`src/rtl/lcd_bus_monitor.sv`:
```
// Passive HD44780 bus receiver: synchronizes RS/E/D, decodes writes on the E fall and
// maintains a ROWS x COLS character shadow buffer. Optional macro: LCD_MON_NIBBLE_EN (4-bit bus mode).
module lcd_bus_monitor #(
  parameter int SYNC_STAGES = 2,
  parameter int COLS        = 16,
  parameter int ROWS        = 2
) (
  input  logic                                       clk,
  input  logic                                       reset,
  input  logic                                       lcd_rs,
  input  logic                                       lcd_e,
  input  logic [7:0]                                 lcd_d,
  input  logic [((ROWS > 1) ? $clog2(ROWS) : 1)-1:0] rd_row,
  input  logic [$clog2(COLS)-1:0]                    rd_col,
  output logic [7:0]                                 rd_char,
  output logic                                       char_valid,
  output logic [((ROWS > 1) ? $clog2(ROWS) : 1)-1:0] char_row,
  output logic [$clog2(COLS)-1:0]                    char_col,
  output logic                                       cmd_valid,
  output logic [7:0]                                 cmd_code,
  output logic                                       busy,
  output logic                                       overrun
);

  localparam int RW    = (ROWS > 1) ? $clog2(ROWS) : 1;
  localparam int CW    = $clog2(COLS);
  localparam int CELLS = ROWS * COLS;
  localparam int AW    = (CELLS > 1) ? $clog2(CELLS) : 1;

  typedef enum logic [0:0] {S_IDLE, S_CLEAR} state_t;

  // Input synchronizer; RS and D travel alongside E so they line up with the synced strobe.
  logic [SYNC_STAGES-1:0] e_sync_q;
  logic [SYNC_STAGES-1:0] rs_sync_q;
  logic [7:0]             d_sync_q [SYNC_STAGES];

  always_ff @(posedge clk or posedge reset) begin
    if (reset) begin
      e_sync_q  <= '0;
      rs_sync_q <= '0;
      for (int i = 0; i < SYNC_STAGES; i++) d_sync_q[i] <= '0;
    end else begin
      e_sync_q    <= {e_sync_q[SYNC_STAGES-2:0], lcd_e};
      rs_sync_q   <= {rs_sync_q[SYNC_STAGES-2:0], lcd_rs};
      d_sync_q[0] <= lcd_d;
      for (int i = 1; i < SYNC_STAGES; i++) d_sync_q[i] <= d_sync_q[i-1];
    end
  end

  logic       e_s;
  logic       e_prev_q;
  logic       cap_rs_q;
  logic [7:0] cap_d_q;
  logic       strobe;

  assign e_s = e_sync_q[SYNC_STAGES-1];

  always_ff @(posedge clk or posedge reset) begin
    if (reset) begin
      e_prev_q <= 1'b0;
      cap_rs_q <= 1'b0;
      cap_d_q  <= '0;
    end else begin
      e_prev_q <= e_s;
      if (e_s) begin
        cap_rs_q <= rs_sync_q[SYNC_STAGES-1];
        cap_d_q  <= d_sync_q[SYNC_STAGES-1];
      end
    end
  end

  assign strobe = e_prev_q & ~e_s;

  // Byte-level strobe: in 4-bit mode only the second nibble of a pair produces a byte.
  logic       byte_stb;
  logic       byte_rs;
  logic [7:0] byte_d;

`ifdef LCD_MON_NIBBLE_EN
  logic       nib_mode_q;
  logic       nib_lo_q;
  logic [3:0] nib_hi_q;

  always_comb begin
    byte_stb = strobe;
    byte_rs  = cap_rs_q;
    byte_d   = cap_d_q;
    if (nib_mode_q) begin
      byte_stb = strobe & nib_lo_q;
      byte_d   = {nib_hi_q, cap_d_q[7:4]};
    end
  end
`else
  assign byte_stb = strobe;
  assign byte_rs  = cap_rs_q;
  assign byte_d   = cap_d_q;
`endif

  state_t        state_q;
  logic [AW-1:0] clr_q;
  logic [6:0]    ac_q;
  logic          id_q;
  logic          pend_q;
  logic          pend_rs_q;
  logic [7:0]    pend_d_q;
  logic          busy_q;
  logic          overrun_q;
  logic          char_valid_q;
  logic [RW-1:0] char_row_q;
  logic [CW-1:0] char_col_q;
  logic          cmd_valid_q;
  logic [7:0]    cmd_code_q;

  function automatic logic [6:0] ac_step(input logic [6:0] ac, input logic up);
    logic [6:0] r;
    if (up) r = (ac == 7'h27) ? 7'h40 : (ac == 7'h67) ? 7'h00 : ac + 7'd1;
    else    r = (ac == 7'h00) ? 7'h67 : (ac == 7'h40) ? 7'h27 : ac - 7'd1;
    return r;
  endfunction

  function automatic logic [AW-1:0] cell_idx(input logic [6:0] ac);
    return AW'((ac[6] ? COLS : 0) + int'(ac[5:0]));
  endfunction

  // Byte selected for execution this cycle: the pending slot has priority over a new strobe.
  logic          ex_go;
  logic          ex_rs;
  logic [7:0]    ex_d;
  logic          ex_vis;
  logic [6:0]    ac_next;
  logic [AW-1:0] ex_idx;

  always_comb begin
    ex_go = 1'b0;
    ex_rs = byte_rs;
    ex_d  = byte_d;
    if (state_q == S_IDLE) begin
      if (pend_q) begin
        ex_go = 1'b1;
        ex_rs = pend_rs_q;
        ex_d  = pend_d_q;
      end else begin
        ex_go = byte_stb;
      end
    end
    ac_next = ac_step(ac_q, id_q);
    ex_vis  = (int'(ac_q[5:0]) < COLS) && (!ac_q[6] || (ROWS > 1));
    ex_idx  = cell_idx(ac_q);
  end

  logic          wr_en;
  logic [AW-1:0] wr_idx;
  logic [7:0]    wr_data;

  always_comb begin
    wr_en   = ex_go && ex_rs && ex_vis;
    wr_idx  = ex_idx;
    wr_data = ex_d;
    if (state_q == S_CLEAR) begin
      wr_en   = 1'b1;
      wr_idx  = clr_q;
      wr_data = 8'h20;
    end
  end

  // Control FSM. char_valid / cmd_valid are one-cycle valid pulses with no ready:
  // the consumer must sample them on the cycle they are high; nothing is held or retried.
  always_ff @(posedge clk or posedge reset) begin
    if (reset) begin
      state_q      <= S_CLEAR;
      clr_q        <= '0;
      ac_q         <= 7'h00;
      id_q         <= 1'b1;
      pend_q       <= 1'b0;
      pend_rs_q    <= 1'b0;
      pend_d_q     <= '0;
      busy_q       <= 1'b1;
      overrun_q    <= 1'b0;
      char_valid_q <= 1'b0;
      char_row_q   <= '0;
      char_col_q   <= '0;
      cmd_valid_q  <= 1'b0;
      cmd_code_q   <= '0;
`ifdef LCD_MON_NIBBLE_EN
      nib_mode_q   <= 1'b0;
      nib_lo_q     <= 1'b0;
      nib_hi_q     <= '0;
`endif
    end else begin
      char_valid_q <= 1'b0;
      cmd_valid_q  <= 1'b0;
`ifdef LCD_MON_NIBBLE_EN
      if (strobe && nib_mode_q) begin
        nib_lo_q <= ~nib_lo_q;
        if (!nib_lo_q) nib_hi_q <= cap_d_q[7:4];
      end
`endif
      case (state_q)
        S_CLEAR: begin
          if (byte_stb) begin
            if (!pend_q) begin
              pend_q    <= 1'b1;
              pend_rs_q <= byte_rs;
              pend_d_q  <= byte_d;
            end else begin
              overrun_q <= 1'b1;
            end
          end
          clr_q <= clr_q + AW'(1);
          if (clr_q == AW'(CELLS - 1)) begin
            state_q <= S_IDLE;
            busy_q  <= 1'b0;
            clr_q   <= '0;
          end
        end
        default: begin
          if (pend_q) begin
            pend_q <= byte_stb;
            if (byte_stb) begin
              pend_rs_q <= byte_rs;
              pend_d_q  <= byte_d;
            end
          end
          if (ex_go) begin
            if (ex_rs) begin
              ac_q <= ac_next;
              if (ex_vis) begin
                char_valid_q <= 1'b1;
                char_row_q   <= RW'(ac_q[6]);
                char_col_q   <= ac_q[CW-1:0];
              end
            end else begin
              cmd_valid_q <= 1'b1;
              cmd_code_q  <= ex_d;
              if (ex_d == 8'h01) begin
                ac_q    <= 7'h00;
                id_q    <= 1'b1;
                state_q <= S_CLEAR;
                busy_q  <= 1'b1;
                clr_q   <= '0;
              end else if (ex_d[7:1] == 7'b0000001) begin
                ac_q <= 7'h00;
              end else if (ex_d[7:2] == 6'b000001) begin
                id_q <= ex_d[1];
              end else if (ex_d[7]) begin
                ac_q <= ex_d[6:0];
              end
`ifdef LCD_MON_NIBBLE_EN
              else if (ex_d[7:5] == 3'b001) begin
                if (nib_mode_q == ex_d[4]) begin
                  nib_mode_q <= ~ex_d[4];
                  nib_lo_q   <= 1'b0;
                end
              end
`endif
            end
          end
        end
      endcase
    end
  end

  // Shadow buffer: no reset, the clear sweep initialises it. Read is read-before-write.
  logic [7:0]    mem_q [CELLS];
  logic [AW-1:0] rd_idx;
  logic [7:0]    rd_char_q;

  assign rd_idx = AW'(((ROWS > 1) ? int'(rd_row) * COLS : 0) + int'(rd_col));

  always_ff @(posedge clk) begin
    if (wr_en) mem_q[wr_idx] <= wr_data;
  end

  always_ff @(posedge clk or posedge reset) begin
    if (reset) rd_char_q <= '0;
    else       rd_char_q <= mem_q[rd_idx];
  end

  assign rd_char    = rd_char_q;
  assign char_valid = char_valid_q;
  assign char_row   = char_row_q;
  assign char_col   = char_col_q;
  assign cmd_valid  = cmd_valid_q;
  assign cmd_code   = cmd_code_q;
  assign busy       = busy_q;
  assign overrun    = overrun_q;

endmodule

```
`config.mk`:
```
export PLATFORM = asap7
export DESIGN_NAME = lcd_bus_monitor
export DESIGN_NICKNAME = d
export VERILOG_FILES = /design/src/rtl/lcd_bus_monitor.sv
export SDC_FILE = /design/constraint.sdc
export NUM_CORES = 1
export LEC_CHECK = 0
export BUFFER_PORTS_ARGS = -buffer_cell BUFx2_ASAP7_75t_R
export CAP_MARGIN = 30
export CORE_AREA = 1 1 22.3 22.5
export CORNER = TC
export CTS_BUF_LIST = BUFx8_ASAP7_75t_R
export DETAILED_ROUTE_END_ITERATION = 10
export DIE_AREA = 0 0 23.3 23.5
export MAX_ROUTING_LAYER = M5
export PLACE_DENSITY_LB_ADDON = 0.08
export SYNTH_ARGS = -nofsm -noshare
export SYNTH_HDL_FRONTEND = slang
export SYNTH_SLANG_ARGS = --single-unit
```
`constraint.sdc`:
```
# times in ps, capacitances in fF
create_clock -name clk -period 460 [get_ports clk]
set_input_delay 138 -clock clk [delete_from_list [all_inputs] [get_ports clk]]
set_output_delay 138 -clock clk [all_outputs]
set_load 10 [all_outputs]
```
==> out/qor.csv, run 1 <==
metric,value,unit
average vias per placed instance,7.70,
end point of the worst hold path,d_sync_q[6],
number of iterations in the first detailed-routing pass,4,
worst-skew pair later-pin latency,85,ps
Hold Worst Slack,44.8,ps
largest fanout of any net on the critical path,30,
total half-perimeter wirelength after legalization and detailed placement,3.40,mm
clk_skew,5.37,ps
leakage power,0.218,µW
remaining global-route overflow,0,
GR Util All Layers,0.145,
number of distinct library cells after synthesis,41,
count of cells resized by post-cts repair,0,
peak supply drop,5440,µV
area of the core region,453,µm²
unrepaired setup endpoints after global routing,false,
placer congestion estimate,0.606,
endpoint of the worst register-to-register path,mem_q[1][2],
vias in the first global route,14000,
drc violations,0,
post-layout min period,417,ps
post-route antenna net violation count,0,
die area,548,µm²
floorplan die height,23.5,µm
top-level I/O count,42,
Crit Path Class,reg2reg,
largest net degree at the start of global routing,50,
routed wire length,5.10,mm
leading register cell type out of synthesis,DFFHQNx1,
count of hold buffers inserted by post-cts repair,0,
final max-slew violation count,0,
areal power density over the cells,10400,nW/µm²
proportion of synthesized flip-flops having asynchronous set or reset,0.236,
ratio of cells with drive above 1 in the final layout,0.304,
Finished Cell Area,255,µm²
startpoint types,register,
headroom to the max-slew limit,0.499,
Fmax,2.40,GHz
number of I/O port buffers,41,
total power after layout,2660,µW
outcome,"finished, final reports clean",
count of warnings emitted by yosys,1,
post-detailed-placement cell area,245,µm²
root buffer cell,BUFx8,
transition at the pin with the smallest max-transition slack,160,ps
routed length per placed instance,2.45,µm
final antenna diode count,0,
Arrival @ worst endpoint,494,ps
post-synth top area cell,DFFHQNx1,
Netlist Area Pre-Place,245,µm²
layout net count,1914,
clock sink count,335,
sum of negative setup slack,0,ps
standard-cell rows,79,
cell count of the worst reg-to-reg path,6,
sequential area share after synthesis,0.427,
Gate Count Post-Synth,1853,
Initial DRC Count,438,
via count,16000,
share of Yosys cell area claimed by the top area cell type,0.305,
first-pass GRT wire length,7.76,mm
clock transition at the registers of the reported paths,16,ps
number of buffers inserted to repair setup after CTS,0,
synth-to-layout area growth,4.20,%
number of synthesized register bits,335,
class of the worst hold path,reg2reg,
number of buffers between clock root and the deepest sink,3,
H-Tree Depth,2,
startpoint of the worst hold path,d_sync_q[14],
count of max-cap constraint violations,0,
worst path required time,537,ps
Die X-Extent,23.3,µm
"Hold Violations, Final",0,
initial standard-cell utilization of the core,0.541,
leading cell types by total area after synthesis,"DFFHQNx1, DFFASRHQNx1, NAND2x1",
cell depth of the worst hold path,1,
Final period util,0.906,
synthesized area per cell,0.132,µm²
Num CTS Buffers,42,
CTS tree,done,
worst setup slack for register-to-register paths,43,ps
R2R Path Start,state_q,
kind of end point of the critical path,register,
final setup vio count,0,
power breakdown:
part | total (µW) | internal, µW | switching, µW
Clock | 688 | 376 | 311
Combinational | 702 | 356 | 346
Sequential | 1270 | 1140 | 135
Total | 2660 | 1870 | 793
worst max-delay path, stage by stage (launching register included):
cell         delay (ps)
DFFASRHQNx1         102
BUFx3                70
NAND2x1              79
AO211x2              45
AO211x2              55
NOR2x1               21
AO21x1               25
cell families after synthesis:
family | count (synthesis) | synth area share
simple gates | 596 | 0.217
compound gates | 552 | 0.254
buf+inv | 359 | 0.0955
flops | 335 | 0.427
xor+xnor | 9 | 0.00595
fa+ha+maj | 1 | 0.000536
other cells | 1 | 0.000179
metrics by stage:
| step | util | instances | setup slack [ps] |
|---|---|---|---|
| 2_1_floorplan | - | 1931 | 16.6 |
| 3_3_place_gp | 0.542 | 2011 | 30.9 |
| 3_5_place_dp | 0.542 | 2011 | 29.4 |
| 4_1_cts | 0.564 | 2081 | 50.0 |
| 5_1_grt | 0.564 | 2081 | 32.8 |
| 6_report | 0.564 | 2081 | 43.3 |
sequential cells by signal, summed over array words and instances (netlist names), 5 cells and up:
signal	cells
d_sync_q	16
pend_d_q	8
cmd_code	8
ac_q	7
rd_char	8
clr_q	5
mem_q	256
byte_d	8
Yosys cell counts, types with 2 or more instances:
library cell / count
AOI21x1: 11
BUFx4f: 3
XNOR2x2: 8
OR3x1: 76
OA21x2: 202
AO221x1: 2
NOR2x1: 104
NAND3x1: 2
INVx2: 3
AO21x2: 4
BUFx6f: 25
OR4x1: 11
AND4x1: 8
AO22x1: 2
AO211x2: 29
DFFASRHQNx1: 79
AND2x4: 3
BUFx12f: 4
OA211x2: 151
NAND2x1: 337
AND2x2: 24
DFFHQNx1: 256
AO33x2: 14
OAI21x1: 10
AOI22x1: 3
AO32x1: 3
AND3x1: 16
OR5x1: 2
OR2x2: 11
BUFx3: 28
AO21x1: 116
BUFx2: 93
AOI211x1: 3
INVx1: 202
OAI22x1: 2
how the worst max path moves through the flow:
stage | slack (ps) | startpoint | end
floorplan | 17 | reset | busy
global placement | 31 | rd_col[0] | rd_char[3]
detailed placement | 29 | rd_col[0] | rd_char[3]
CTS | 50 | state_q | mem_q[1][2]
global route | 33 | state_q | mem_q[1][7]
finish | 43 | state_q | mem_q[1][2]
final cells by class:
| cell class | count | area (µm²) |
|---|---|---|
| Fill cell | 2391 | 198 |
| Clock inverter | 20 | 1.25 |
| Timing Repair Buffer | 75 | 6.53 |
| Multi-Input combinational cell | 1158 | 117 |
| Tap cell | 158 | 4.61 |
| Sequential cell | 335 | 105 |
| Inverter | 206 | 9.13 |
| Clock buffer | 50 | 8.75 |
| Tie cell | 79 | 3.46 |
per-layer routing:
layer	wire [µm]	global-route usage	up-vias	share of wire
M1	-	-	6166	-
M2	2160	0.286	8988	0.42
M3	2460	0.221	768	0.48
M4	371	0.0178	98	0.073
M5	102	0.0205	0	0.020
M6	0	-	0	0
M7	0	-	-	0
cells in the final DEF (no fill, tap or decap), drive strengths merged:
cell	synthesis	layout
OR2	11	11
AND3	16	16
DFFHQN	256	256
AO32	3	3
AO21	120	120
AOI22	3	3
TIEHI	1	79
MAJ	1	1
OAI22	2	2
AND2	27	27
NAND2	337	337
AO211	29	29
XNOR2	9	9
OR5	2	2
AOI21	11	11
OA21	202	202
OA211	151	151
AND4	8	8
INV	206	225
AO22	2	2
AND5	1	1
OAI21	10	10
CKINVDC	0	1
DFFASRHQN	79	79
NOR2	105	105
AOI211	3	3
OR4	11	11
OR3	76	76
BUF	153	125
NAND3	2	2
AO33	14	14
AO221	2	2
(Power assumes the default switching activity.)
==> run 2: changes to the inputs <==
--- a/config.mk
+++ b/config.mk
@@ -5,7 +5,7 @@
 export SDC_FILE = /design/constraint.sdc
 export NUM_CORES = 1
 export LEC_CHECK = 0
-export BUFFER_PORTS_ARGS = -buffer_cell BUFx2_ASAP7_75t_R
+export BUFFER_PORTS_ARGS = -buffer_cell BUFx4_ASAP7_75t_R
 export CAP_MARGIN = 30
 export CORE_AREA = 1 1 22.3 22.5
 export CORNER = TC
==> constraint.sdc (replaced) <==
# times in ps, capacitances in fF
create_clock -name clk -period 440 [get_ports clk]
set_input_delay 132 -clock clk [delete_from_list [all_inputs] [get_ports clk]]
set_output_delay 132 -clock clk [all_outputs]
set_load 10 [all_outputs]
==> out/qor.csv, run 2 (same netlist as run 1, synthesis figures left out) <==
metric,value,unit,change
R2R Path Start,state_q,,
post-route antenna net violation count,0,,unchanged
count of cells resized by post-cts repair,0,,unchanged
peak supply drop,5590,µV,+2.7%
largest registers ranked by flip-flop count,"mem_q (256), d_sync_q (16)",,
CP dominant cell by count,OA21x2,,
standard-cell rows,79,,unchanged
highest cell delay on the worst timing path,86,ps,-16 ps
Initial DRC Count,398,,-9.1%
final setup vio count,0,,unchanged
H-Tree Depth,2,,unchanged
average vias per placed instance,7.72,,+0.25%
clk_skew,5.89,ps,+0.518 ps
cell count of the worst reg-to-reg path,6,,unchanged
number of I/O port buffers,41,,unchanged
via count,16100,,+0.64%
CTS tree,done,,
leakage power,0.221,µW,+1.5%
layout net count,1914,,unchanged
internal power of the cells,1970,µW,+5.1%
worst setup slack for register-to-register paths,56,ps,+13 ps
"critical path, cell by cell",INVx5 > OA21x2 > OR5x1 > AO211x2 > NAND2x1 > OA21x2,,
count of hold buffers inserted by post-cts repair,0,,unchanged
placer congestion estimate,0.633,,+4.5%
worst slack at placement,49.9,ps,+20.5 ps
cell depth of the worst hold path,1,,unchanged
outcome,"finished, final reports clean",,
number of buffers inserted to repair setup after CTS,0,,unchanged
sum of negative setup slack,0,ps,unchanged
cell family with most CP delay,compound AO/OA/AOI/OAI gates,,
footprint of the multi-input gates,117,µm²,unchanged
Fmax,2.60,GHz,+8.5%
largest net degree at the start of global routing,64,,+28%
headroom to the max-slew limit,0.488,,-0.0111
Num CTS Buffers,43,,+2.4%
sequential standard cell area,105,µm²,unchanged
clock network power share,0.261,,+0.003
remaining global-route overflow,0,,unchanged
areal power density over the cells,10900,nW/µm²,+4.8%
area of the core region,453,µm²,unchanged
"Hold Violations, Final",0,,unchanged
Die X-Extent,23.3,µm,unchanged
final max-slew violation count,0,,unchanged
M4 Track Usage GR,0.0184,,+0.000642
endpoint of the worst register-to-register path,mem_q[17][3],,
startpoint types,register,,
clock transition at the registers of the reported paths,15,ps,about the same
drc violations,0,,unchanged
final antenna diode count,0,,unchanged
largest fanout of any net on the critical path,26,,-13%
max FFs per register,256,,unchanged
Crit Path Class,reg2reg,,
WP depth,6,,unchanged
startpoint of the worst hold path,d_sync_q[13],,
initial standard-cell utilization of the core,0.541,,unchanged
power share of the sequential group,0.474,,-0.004
count of max-cap constraint violations,0,,unchanged
CP Buf/Inv Count,1,,unchanged
class of the worst hold path,reg2reg,,
die area,548,µm²,unchanged
register bank with the most flops,mem_q,,
transition at the pin with the smallest max-transition slack,164,ps,+3.57 ps
worst path required time,512,ps,-26 ps
number of filler cells placed in the layout,2373,,-0.75%
"most common cell after layout, fill and taps aside",NAND2x1,,
M3 usage in global routing,0.229,,+0.00744
routed length per placed instance,2.49,µm,+1.5%
end point of the worst hold path,d_sync_q[5],,
Comb pwr share,0.266,,+0.002
first-pass GRT wire length,7.80,mm,+0.62%
top-level I/O count,42,,unchanged
Final period util,0.873,,-0.0330
crit path max-delay cell type,DFFASRHQNx1,,
total half-perimeter wirelength after legalization and detailed placement,3.39,mm,-0.34%
synth-to-layout area growth,4.94,%,
kind of end point of the critical path,register,,
unrepaired setup endpoints after global routing,false,,
most heavily used metal layer in global routing,M2,,
root buffer cell,BUFx8,,
number of iterations in the first detailed-routing pass,4,,unchanged
number of buffers between clock root and the deepest sink,3,,unchanged
routed wire length,5.20,mm,+1.9%
switching power,845,µW,+6.6%
GR Util All Layers,0.147,,+0.00156
Arrival @ worst endpoint,456,ps,-39 ps
ratio of cells with drive above 1 in the final layout,0.306,,+0.00185
slack of the critical path,55.9,ps,+12.6 ps
M2 track demand over resource,0.282,,-0.00451
vias in the first global route,13900,,-0.59%
floorplan die height,23.5,µm,unchanged
post-layout min period,384,ps,-32.6 ps
Sw Ratio,0.301,,+0.00295
clock sink count,335,,unchanged
worst-skew pair later-pin latency,87,ps,+2 ps
most frequent cells in the layout,"NAND2x1, DFFHQNx1, INVx1, OA21x2, OA211x2",,
[run 2: how the worst max path moves through the flow]
stage	startpoint	endpoint	slack, ps
6_report	state_q	mem_q[17][3]	56
5_1_grt	state_q	mem_q[21][0]	49
4_1_cts	state_q	mem_q[21][7]	61
3_5_place_dp	rd_col[1]	rd_char[6]	50
3_3_place_gp	rd_col[1]	rd_char[6]	49
2_1_floorplan	reset	busy	3
[run 2: cell type report]
class	count	area share
Clock buffer	49	0.0334
Clock inverter	30	0.00726
Inverter	206	0.0355
Multi-Input combinational cell	1158	0.455
Sequential cell	335	0.407
Tap cell	158	0.0179
Tie cell	79	0.0134
Timing Repair Buffer	74	0.0308
[run 2: per-stage QoR]
stage	hold WS [ps]	std cells	utilization	area, µm²	total power, µW
2_1_floorplan	46.6	1931	-	248	2010
3_5_place_dp	47.3	2010	0.545	247	2100
6_report	45.1	2089	0.568	257	2810
4_1_cts	45.2	2089	0.568	257	2820
5_1_grt	46.1	2089	0.568	257	2890
3_3_place_gp	46.8	2010	0.545	247	2100
[run 2: power by group through the flow]
stage          Combinational [µW]  Sequential, µW  Clock [µW]
2_1_floorplan                 680            1330           0
3_3_place_gp                  738            1360           0
3_5_place_dp                  742            1360           0
4_1_cts                       745            1330         741
5_1_grt                       779            1340         773
6_report                      747            1330         732
[run 2: metal layers]
layer	vias up	wire length, µm	share of wire
M2	9051	2160	0.42
M5	0	110	0.021
M7	-	0	0
M4	95	379	0.073
M6	0	0	0
M1	6175	-	-
M3	801	2540	0.49
